==> src/rtl/goblin_ctrl.sv <==
// Goblin movement controller: paces moves by a tick divider, steers toward the
// Digger over passable tunnel tiles and latches a sticky catch.
module goblin_ctrl #(
    parameter int MOVE_DIV = 4,
    parameter int START_X  = 0,
    parameter int START_Y  = 14
) (
    input  logic       Clk,
    input  logic       rst,
    input  logic       tick,
    input  logic [3:0] Digx,
    input  logic [3:0] Digy,
    input  logic [2:0] up,
    input  logic [2:0] down,
    input  logic [2:0] left,
    input  logic [2:0] right,
    output logic [3:0] Gobx,
    output logic [3:0] Goby,
    output logic [1:0] dir,
    output logic       moving,
    output logic       caught
);

    typedef enum logic [1:0] {
        S_WAIT   = 2'd0,
        S_DECIDE = 2'd1,
        S_MOVE   = 2'd2,
        S_CAUGHT = 2'd3
    } state_e;

    typedef enum logic [1:0] {
        D_UP    = 2'd0,
        D_DOWN  = 2'd1,
        D_LEFT  = 2'd2,
        D_RIGHT = 2'd3
    } dir_e;

    localparam logic [3:0] CNT_MAX = 4'(MOVE_DIV - 1);
    localparam logic [3:0] ROW_MAX = 4'd9;
    localparam logic [3:0] COL_MAX = 4'd14;
    localparam logic [2:0] TUNNEL  = 3'd0;

    state_e     state_q, state_d;
    logic [3:0] cnt_q, cnt_d;
    logic [3:0] gobx_q, gobx_d;
    logic [3:0] goby_q, goby_d;
    dir_e       dir_q, dir_d;
    dir_e       nxt_q, nxt_d;
    logic       last_valid_q, last_valid_d;
    logic       moving_q, moving_d;

    logic [4:0] dx, dy, adx, ady;
    logic       vert_primary;
    logic [3:0] open_dir;
    logic [3:0] rank [4];
    logic [3:0] best;
    logic       found;
    dir_e       sel;

    always_ff @(posedge Clk) begin
        if (rst) begin
            state_q      <= S_WAIT;
            cnt_q        <= '0;
            gobx_q       <= 4'(START_X);
            goby_q       <= 4'(START_Y);
            dir_q        <= D_UP;
            nxt_q        <= D_UP;
            last_valid_q <= 1'b0;
            moving_q     <= 1'b0;
        end else begin
            state_q      <= state_d;
            cnt_q        <= cnt_d;
            gobx_q       <= gobx_d;
            goby_q       <= goby_d;
            dir_q        <= dir_d;
            nxt_q        <= nxt_d;
            last_valid_q <= last_valid_d;
            moving_q     <= moving_d;
        end
    end

    // Candidate list expressed as a rank per direction (toward dirs 0/1, fixed
    // order 2..5, demoted reverse 8); the lowest-ranked open direction wins.
    always_comb begin
        dx = {1'b0, Digx} - {1'b0, gobx_q};
        dy = {1'b0, Digy} - {1'b0, goby_q};
        adx = dx[4] ? (5'd0 - dx) : dx;
        ady = dy[4] ? (5'd0 - dy) : dy;
        vert_primary = (adx >= ady);

        open_dir[D_UP]    = (up    == TUNNEL) && (gobx_q != 4'd0);
        open_dir[D_DOWN]  = (down  == TUNNEL) && (gobx_q <  ROW_MAX);
        open_dir[D_LEFT]  = (left  == TUNNEL) && (goby_q != 4'd0);
        open_dir[D_RIGHT] = (right == TUNNEL) && (goby_q <  COL_MAX);

        rank[D_UP]    = 4'd2;
        rank[D_LEFT]  = 4'd3;
        rank[D_DOWN]  = 4'd4;
        rank[D_RIGHT] = 4'd5;
        if (dx != 5'd0) begin
            rank[dx[4] ? D_UP : D_DOWN] = vert_primary ? 4'd0 : 4'd1;
        end
        if (dy != 5'd0) begin
            rank[dy[4] ? D_LEFT : D_RIGHT] = vert_primary ? 4'd1 : 4'd0;
        end
        if (last_valid_q) begin
            rank[dir_q ^ 2'b01] = 4'd8;
        end

        found = 1'b0;
        best  = 4'hF;
        sel   = D_UP;
        for (int unsigned i = 0; i < 4; i++) begin
            if (open_dir[i[1:0]] && (rank[i[1:0]] < best)) begin
                best  = rank[i[1:0]];
                sel   = dir_e'(i[1:0]);
                found = 1'b1;
            end
        end
    end

    always_comb begin
        state_d      = state_q;
        cnt_d        = cnt_q;
        gobx_d       = gobx_q;
        goby_d       = goby_q;
        dir_d        = dir_q;
        nxt_d        = nxt_q;
        last_valid_d = last_valid_q;
        moving_d     = 1'b0;

        case (state_q)
            S_WAIT: begin
                if ((gobx_q == Digx) && (goby_q == Digy)) begin
                    state_d = S_CAUGHT;
                end else if (tick) begin
                    if (cnt_q == CNT_MAX) begin
                        cnt_d   = '0;
                        state_d = S_DECIDE;
                    end else begin
                        cnt_d = cnt_q + 4'd1;
                    end
                end
            end
            S_DECIDE: begin
                if (found) begin
                    nxt_d   = sel;
                    state_d = S_MOVE;
                end else begin
                    state_d = S_WAIT;
                end
            end
            S_MOVE: begin
                case (nxt_q)
                    D_UP:    gobx_d = gobx_q - 4'd1;
                    D_DOWN:  gobx_d = gobx_q + 4'd1;
                    D_LEFT:  goby_d = goby_q - 4'd1;
                    D_RIGHT: goby_d = goby_q + 4'd1;
                    default: gobx_d = gobx_q;
                endcase
                dir_d        = nxt_q;
                last_valid_d = 1'b1;
                moving_d     = 1'b1;
                state_d      = S_WAIT;
            end
            S_CAUGHT: begin
                state_d = S_CAUGHT;
            end
            default: state_d = S_WAIT;
        endcase
    end

    always_comb begin
        Gobx   = gobx_q;
        Goby   = goby_q;
        dir    = dir_q;
        moving = moving_q;
        caught = (state_q == S_CAUGHT);
    end

endmodule

==> config.mk <==
export PLATFORM = asap7
export DESIGN_NAME = goblin_ctrl
export DESIGN_NICKNAME = d
export VERILOG_FILES = /design/src/rtl/goblin_ctrl.sv
export SDC_FILE = /design/constraint.sdc
export NUM_CORES = 1
export LEC_CHECK = 0
export BUFFER_PORTS_ARGS = -buffer_cell BUFx3_ASAP7_75t_R
export CAP_MARGIN = 20
export CORE_MARGIN = 1
export CORE_UTILIZATION = 27
export CORNER = TC
export CTS_CLUSTER_SIZE = 20
export DETAILED_ROUTE_END_ITERATION = 8
export GPL_TIMING_DRIVEN = 0
export HOLD_SLACK_MARGIN = 15.0
export SYNTH_ARGS = -nofsm -noshare
export SYNTH_HDL_FRONTEND = slang
export SYNTH_SLANG_ARGS = --single-unit
==> constraint.sdc <==
# times in ps, capacitances in fF
create_clock -name Clk -period 420 [get_ports Clk]
set_input_delay 63 -clock Clk [delete_from_list [all_inputs] [get_ports Clk]]
set_output_delay 63 -clock Clk [all_outputs]
set_load 3 [all_outputs]
Word-level counts from Yosys, hierarchy flattened. Cells that the tools add are included.

Register bits: 20. Output and inout port bits: 12. Input bits: 23. Word-level logic and storage cells: 116.

Equal/unequal tests: 11. Bitwise gates (word level): 11. Order comparisons: 13. Reductions and logical operators: 29. Mux-type cells: 35. Add/subtract/negate cells: 9.

Operator list (count): 16-bit two-way mux (3); 4-bit two-way mux (7); 4-bit demux with 2-bit select (3); 16-bit bitwise mux (1); 4-bit case mux with 2 select lines (2); 4-bit by 1-bit adder with 4-bit output, second input constant (3); 12-bit bitwise AND (1); 1-bit logical AND (12); 3-bit logical NOT (4); 4-bit less-than comparator (3); 4-bit less-than comparator, second input constant (3); 2-bit two-way mux (6); 12-bit inverter (1); 8-bit by 10-bit bitwise AND with 10-bit output (1); 1-bit two-way mux (10); 5-bit two-way mux (2); 5-bit nonzero test (2); 1-bit by 5-bit subtractor with 5-bit output, first input constant (2); 4-bit by 4-bit subtractor with 5-bit output (2); 3-bit >= comparator, second input constant (3); 3-bit by 1-bit less-than comparator with 1-bit output, second input constant (3); 2-bit == test, second input constant (4); 4-bit == test (2); 2-bit case mux with 4 select lines (1); other kinds (16) (27).

Depth between registers and ports, before layout. Gate-level depths: netlist (run 1).

Word-level depth: 28. Gate-level depth with buffers: 15. Depth with buffers taken out: 14.

Least setup slack after synthesis (run 1). Ideal clock, no wire load.

Kind: register -> register. Start: register gobx_q[1] (netlist: Gobx[1]). End: register nxt_q[0]. Arrival: 453.8 ps. Setup slack: -53.9 ps. Data required time: 399.9 ps. Library setup time: 20.1 ps. Path buffers: 0. Cell stages (with the launch flop): 15. Cells stage by stage: DFFHQNx1 -> INVx1 -> FAx1 -> INVx1 -> FAx1 -> INVx1 -> AND3x1 -> NOR2x1 -> XNOR2x2 -> AOI22x1 -> OAI21x1 -> AO21x1 -> AND4x1 -> AO211x2 -> OA211x2.

Longest elaborated chain between the ends: 27. Elaborated cells between the ends (all ways): 46.

RTL lines: start: declaration (RTL line 45) `logic [3:0] gobx_q, gobx_d;`; start signal: assignment (RTL line 64) `gobx_q <= 4'(START_X);`; start signal: assignment (RTL line 73) `gobx_q <= gobx_d;`; branches (longest 27 deep; another with 4-bit by 4-bit subtractor with 5-bit output); end signal: assignment (RTL line 76) `nxt_q <= nxt_d;`; end: declaration (RTL line 48) `dir_e nxt_q, nxt_d;`.

Parallel ways; which one is timed is not known. A chain may end at the register's enable or synchronous reset.

Worst setup path after layout (run 1).
Start: register gobx_q[0] (netlist: Gobx[0]). End: register nxt_q[1].

The elaborated chain is that of the path after synthesis.

==> flow_metrics.py, run 1 <==
metrics = {
    "cells_and_area": {
        "drive_above_1_share_pct": 43.0,
        "fin_nets": 314,
        "fin_area_um2": 34.3,
        "area_growth_pct": 22.6,
        "num_antenna_cells": 0,
    },
    "sta": {
        "max_freq_mhz": 2250,
        "rsz0062_at_grt": "true",
        "fin_tns_setup_ps": -65.2,
        "finalClockSkew_ps": 3.84,
        "worst_pin_slew_ps": 97.4,
        "fin_crit_ps": 445,
        "post-route-period-util_pct": 106,
        "slew_headroom_pct": 69.6,
        "maxSlewViolCount": 0,
        "finalHoldViolCount": 0,
        "fin_ws_ps": -25.3,
        "final-setup-viol-count": 3,
    },
    "synthesis": {
        "ys_ff_latch": 20,
        "synth_cell_type_count": 29,
        "synth_area_um2": 28.0,
        "async_flop_share_pct": 0,
        "syn_inst": 238,
        "synth_seq_area_share_pct": 20.8,
        "syn-num-nets": 267,
        "yosysWarnings": 1,
        "postSynthAreaPerCell_um2": 0.118,
        "synth_flop_cell": "DFFHQNx1",
        "yosysTopAreaCellShare_pct": 20.8,
        "netlist_top_cells_area": "DFFHQNx1, XNOR2x2, NAND2x1, OA211x2, INVx1",
        "synth.largest_area_cell": "DFFHQNx1",
    },
    "clock_network": {
        "cts_buffers": 3,
        "cts_num_sinks": 20,
        "clkSlewWorstSetupHoldPaths_ps": 35,
        "htreeDepth": 1,
        "insertion_delay_ps": 47,
        "cts_root_buf": "BUFx2",
        "cts_tree": "built",
        "clockBufferDepth": 2,
        "cts_hold_buf": 0,
    },
    "power_and_ir_drop": {
        "p_per_area_nw_per_um2": 3670,
        "irDropWorstVdd_v": 0.00122,
        "leakage_nw": 33.8,
    },
    "route": {
        "drt_iter0_drc": 55,
        "wl_m2_um": 199,
        "wire_per_inst_um": 1.48,
        "vias_per_cell": 5.88,
        "num_vias": 2106,
        "drc": 0,
        "wl_m3_um": 272,
        "wl_m4_um": 29,
        "finalWirelength_um": 529,
        "ant_nets": 0,
        "firstDrtPassIters": 4,
    },
    "die": {
        "fp.dieArea_um2": 148,
        "die_h_um": 12.2,
        "fp.coreArea_um2": 101,
        "die_w_um": 12.2,
        "start_util_pct": 27.6,
        "ioPinCount": 35,
        "row_count": 37,
    },
    "placement": {
        "io_buffer_count": 33,
        "hpwl_um": 436,
        "post_dp_cell_area_um2": 33.1,
        "routabilityCongestion": 0.533,
    },
    "global_routing": {
        "grt_overflow_total": 0,
        "first_global_vias": 2062,
        "grtUsageTotal_pct": 4.45,
        "grt_pass1_wl_um": 893,
        "grt_max_degree": 12,
    },
    "hold_path": {
        "hold_path.class": "input port to flip-flop",
        "hp-start": "rst",
    },
    "setup_path": {
        "cpPeakStageDelay_ps": 59,
        "cp_data_arrival_time_ps": 481,
        "cp_max_fo": 6,
        "crit_top_cell": "MAJx2",
        "r2r-start": "Gobx[0]",
        "criticalPathCategory": "flip-flop to flip-flop",
        "slowest_stage": "DFFHQNx1",
        "worstSetupStartpoint": "Gobx[0]",
        "required_ps": 456,
        "cp-end-kind": "flip-flop",
        "cp-start-kind": "flip-flop",
        "path_cells": "BUFx6f > NOR2x2 > FAx1 > BUFx3 > MAJx2 > MAJx2 > OR2x2 > XOR2x2 > OAI22x1 > OAI21x1 > AO21x2 > AND4x2 > AO211x2 > OA211x2",
    },
    "flow_run": {
        "maxCapViolations": 0,
    },
    "outcome": {
        "violations": "setup timing",
        "status": "finished with violations",
    },
}
-- repair_timing --
action                                  CTS  global route
pin swaps                                 8             5
setup buffers                             9             0
endpoints found under the setup margin    3             3
gates resized for setup                   3             0
-- state kept, by name (all words and copies together) (netlist names) --
register / flops
Gobx: 4
Goby: 4
cnt_q: 4
dir: 2
last_valid_q: 1
moving: 1
nxt_q: 2
state_q: 2
-- worst max-delay path, delay by kind of cell (launching register included) --
| kind | cells | cell delay [ps] |
|---|---|---|
| compound gates | 5 | 112 |
| simple gates | 3 | 90 |
| fa+ha+maj | 3 | 87 |
| flops | 1 | 59 |
| buf+inv | 2 | 48 |
| xor+xnor | 1 | 36 |
-- metal layers --
metal / up-vias / part of all wire (%) / GRT usage [%]
M3: 86 / 51 / 9.41
M4: 31 / 5.5 / 1.02
M2: 1117 / 38 / 9.44
M6: 0 / 0 / 0
M7: - / 0 / 0
M1: 872 / - / -
M5: 0 / 5.3 / 1.74
-- layout by cell type, fill, tap and decap left out --
cell and instances:
BUFx3 42, INVx1 35, DFFHQNx1 20, NAND2x1 19
OR3x1 15, XNOR2x2 15, OA211x2 14, AND3x1 13
BUFx2 11, AO21x1 11, AOI21x1 10, OR2x2 9
OAI21x1 7, AND2x2 7, NOR2x1 6, FAx1 6
XNOR2x1 5, OA21x2 5, XOR2x2 4, OR4x1 4
OAI22x1 4, BUFx6f 3, AO211x2 3, BUFx4f 2
AND4x1 2, MAJx2 2, AO221x1 2, INVx2 1
NOR2x2 1, AOI22x1 1, AO21x2 1, NAND2x2 1
AO32x1 1, AND4x2 1, AND5x1 1
-- stage by stage --
stage / util [%] / power, mW / worst slack [ps] / hold slack, ps / cells
final: 33.9 / 0.126 / -25.3 / 33.8 / 358
after global routing: 33.9 / 0.130 / -42.4 / 34.9 / 358
after CTS: 33.9 / 0.127 / -27.9 / 34.4 / 358
after detailed placement: 32.6 / 0.0979 / -56.0 / 69.0 / 345
after global placement: 32.6 / 0.0977 / -53.5 / 68.9 / 345
after floorplan: - / 0.0891 / -32.9 / 66.9 / 238
-- final timing paths --
kind	end	slack [ps]	cells after the start
max	nxt_q[1]	-25	14
min	cnt_q[2]	34	2
max reg2reg	nxt_q[1]	-25	14
min reg2reg	cnt_q[1]	68	2
-- layout make-up --
| class | instances | area (µm²) |
|---|---|---|
| Tap cell | 74 | 2.16 |
| Sequential cell | 20 | 5.83 |
| Inverter | 36 | 1.59 |
| Buffer | 12 | 1.14 |
| Clock buffer | 4 | 0.335 |
| Timing Repair Buffer | 42 | 3.67 |
| Fill cell | 527 | 67.1 |
| Multi-Input combinational cell | 170 | 19.6 |
-- synthesized netlist by cell type, drive strengths merged (4+ instances only) --
cell type,count
NOR2,7
AO21,12
OAI22,4
NAND2,20
OA211,14
OAI21,7
BUF,12
AOI21,10
AND2,7
XOR2,4
OA21,5
OR4,4
DFFHQN,20
OR3,15
OR2,9
AND3,13
INV,36
FA,6
XNOR2,20
-- logic make-up (layout without fill, tap and decap cells) --
group	Yosys count	in the layout	share of synthesized area [%]
simple gates	79	79	25.1
xor+xnor	24	24	14.0
buf+inv	48	94	9.68
compound gates	59	59	25.0
fa+ha+maj	8	8	5.31
flops	20	20	20.8
-- power by group --
| group | internal [mW] | switching [mW] | total (mW) |
|---|---|---|---|
| Combinational | 0.0204 | 0.0177 | 0.0381 |
| Clock | 0.0117 | 0.0178 | 0.0295 |
| Sequential | 0.0573 | 0.00103 | 0.0583 |
(Power assumes the default switching activity.)
==> run 2: changes to the inputs <==
ABC_AREA = 1   (was unset)
CAP_MARGIN = 5   (was 20)
==> run 2 against run 1 <==
  * The run still ends with setup timing unresolved
  * Clock-buffer cell count down 1
  * Synthesized area grew 9.9%
  * Utilization is 0.67 points lower
  * Synthesized cell count rose by 16%
  * Total power is 19% higher
  * Critical path type unchanged
  * Register-to-register slack worse by 37 ps
  * Via count increased by 8.1%
  * Worst hold slack got worse by 1.3 ps
==> flow_metrics.py, run 2 <==
metrics = {
    "outcome": {
        "status": "finished with violations",
        "violations": "setup timing",
    },
    "power_and_ir_drop": {
        "power_mw": 0.150,
        "irDropWorstVdd_v": 0.00102,
        "p_per_area_nw_per_um2": 4040,
        "intPower_mw": 0.0999,
        "swShare_pct": 33.5,
        "clock_power_share_pct": 19.7,
        "netSwitchingPower_mw": 0.0504,
        "seq_power_share_pct": 39.9,
        "leakage_nw": 33.6,
        "comb_power_share_pct": 40.4,
    },
    "synthesis": {
        "async_flop_share_pct": 0,
        "synth_common_cells": "INVx1, NAND2x1, NOR2x1",
        "post-synth-top-count-cell": "INVx1",
        "syn_inst": 276,
        "synth_flop_cell": "DFFHQNx1",
        "netlist_top_cells_area": "DFFHQNx1, NAND2x1, OAI21x1, INVx1, XOR2x2",
        "synth_seq_area_share_pct": 18.9,
        "synth.largest_area_cell": "DFFHQNx1",
        "yosysWarnings": 1,
        "ys_ff_latch": 20,
        "synth_cell_type_count": 28,
        "syn-num-nets": 305,
        "yosysTopAreaCellShare_pct": 18.9,
        "postSynthAreaPerCell_um2": 0.112,
        "synth_area_um2": 30.8,
    },
    "clock_network": {
        "htreeDepth": 1,
        "insertion_delay_ps": 52,
        "cts_root_buf": "BUFx4",
        "cts_buffers": 3,
        "clockBufferDepth": 2,
        "cts_tree": "built",
        "clkSlewWorstSetupHoldPaths_ps": 21,
        "cts_hold_buf": 0,
        "cts_num_sinks": 20,
    },
    "route": {
        "ant_nets": 0,
        "num_vias": 2277,
        "drt_iter0_drc": 25,
        "firstDrtPassIters": 2,
        "vias_per_cell": 5.69,
        "wire_per_inst_um": 1.40,
        "finalWirelength_um": 558,
        "drc": 0,
    },
    "setup_path": {
        "cp-start-kind": "flip-flop",
        "criticalPathCategory": "flip-flop to flip-flop",
        "cp_data_arrival_time_ps": 525,
        "cp-end-kind": "flip-flop",
        "cp_max_fo": 5,
        "required_ps": 462,
    },
    "global_routing": {
        "grtUsagem2_pct": 8.93,
        "top_usage_layer": "M3",
        "grt_util_m4_pct": 0.834,
        "first_global_vias": 2265,
        "grt_pass1_wl_um": 945,
        "grt_max_degree": 11,
        "grtUsageTotal_pct": 4.34,
        "grt_overflow_total": 0,
        "use_m3_pct": 9.44,
    },
    "sta": {
        "rsz0062_at_grt": "true",
        "max_freq_mhz": 2070,
        "finalClockSkew_ps": 2.25,
        "fin_ws_ps": -62.6,
        "finalHoldViolCount": 0,
        "maxSlewViolCount": 0,
        "fin_crit_ps": 483,
        "final-setup-viol-count": 3,
        "slew_headroom_pct": 75.8,
        "worst_pin_slew_ps": 77.4,
        "holdWs_ps": 32.6,
        "post-route-period-util_pct": 115,
    },
    "die": {
        "fp.dieArea_um2": 161,
        "ioPinCount": 35,
        "die_w_um": 12.7,
        "row_count": 39,
        "fp.coreArea_um2": 112,
        "die_h_um": 12.7,
        "start_util_pct": 27.5,
    },
    "placement": {
        "hpwl_um": 482,
        "place_ws_ps": -177,
        "io_buffer_count": 33,
        "routabilityCongestion": 0.534,
    },
    "cells_and_area": {
        "area_growth_pct": 20.7,
        "utilization_pct": 33.2,
        "num_antenna_cells": 0,
        "drive_above_1_share_pct": 30.4,
        "layout_commonest_cell": "INVx1",
        "mostFrequentLayoutCells": "INVx1, BUFx3, NAND2x1, NOR2x1, OAI21x1",
        "fin_nets": 353,
    },
    "flow_run": {
        "maxCapViolations": 0,
    },
    "hold_path": {
        "hold_path.class": "input port to flip-flop",
    },
}
==> run 2: cell types whose count changed in the layout (fill, tap and decap cells not counted), sizes merged, moves of 7 or more <==
cell   change
NAND2     +18
NOR2      +17
OAI21     +15
INV       +14
OA211     -12
OR3       -10
XNOR2     -10
XOR2       +9
BUF        -8
NAND3      +7
==> run 2: cell families after synthesis <==
logic type / synth area share, %
AND/OR/NAND/NOR: 33.9
AO/OA/AOI/OAI: 22.5
buffers and inverters: 8.57
XOR/XNOR: 12.1
flip-flops: 18.9
adder cells (fa/ha/maj): 3.98
==> run 2: metal layers <==
metal / share of wire [%] / wire, µm / vias up
M1: - / - / 961
M2: 38 / 214 / 1209
M3: 52 / 288 / 76
M4: 4.3 / 24 / 31
M5: 5.6 / 31 / 0
M6: 0 / 0 / 0
M7: 0 / 0 / -
==> run 2: critical path, cell delays in order (launching register included) <==
cell and delay [ps]:
DFFHQNx1 60, NOR2x1 19, FAx1 30, INVx1 23, FAx1 58, INVx1 28, OAI21x1 16, NAND2x1 14
NAND2x1 11, NAND2x1 18, NOR2x1 15, NOR2x1 15, AOI21x1 16, AOI21x1 20, NOR2x1 15, OAI21x1 28
OAI21x1 23, OAI21x1 28, OA211x2 35
==> run 2: repair_timing <==
item	CTS	global route
endpoints found under the setup margin	3	3
setup buffers	9	1
pin swaps	12	0
gates resized for setup	2	0
==> run 2: metrics by stage <==
stage          cells  instance area, µm²  TNS [ps]
2_1_floorplan    276                30.8      -396
3_5_place_dp     387                36.0      -524
3_3_place_gp     387                36.0      -514
6_report         400                37.2      -182
5_1_grt          400                37.2      -257
4_1_cts          399                37.1      -192
==> run 2: worst paths after layout <==
kind	start	to	slack, ps	depth (start not counted)
hold reg to reg	cnt_q[1]	cnt_q[1]	65	2
hold / removal	rst	nxt_q[1]	33	2
setup / recovery	Gobx[0]	state_q[1]	-63	18
setup reg to reg	Gobx[0]	state_q[1]	-63	18
==> run 2: cell type report <==
cell class | instances | area (µm²)
Tap cell | 78 | 2.27
Sequential cell | 20 | 5.85
Fill cell | 569 | 74.8
Multi-Input combinational cell | 202 | 22.3
Inverter | 50 | 2.23
Buffer | 4 | 0.437
Clock buffer | 3 | 0.306
Timing Repair Buffer | 43 | 3.76
==> run 2: power groups by stage <==
stage / logic (mW) / registers [mW] / clock network [mW]
6_report: 0.0608 / 0.0599 / 0.0296
5_1_grt: 0.0642 / 0.0600 / 0.0321
4_1_cts: 0.0612 / 0.0599 / 0.0304
3_5_place_dp: 0.0590 / 0.0625 / 0
3_3_place_gp: 0.0586 / 0.0625 / 0
2_1_floorplan: 0.0484 / 0.0623 / 0
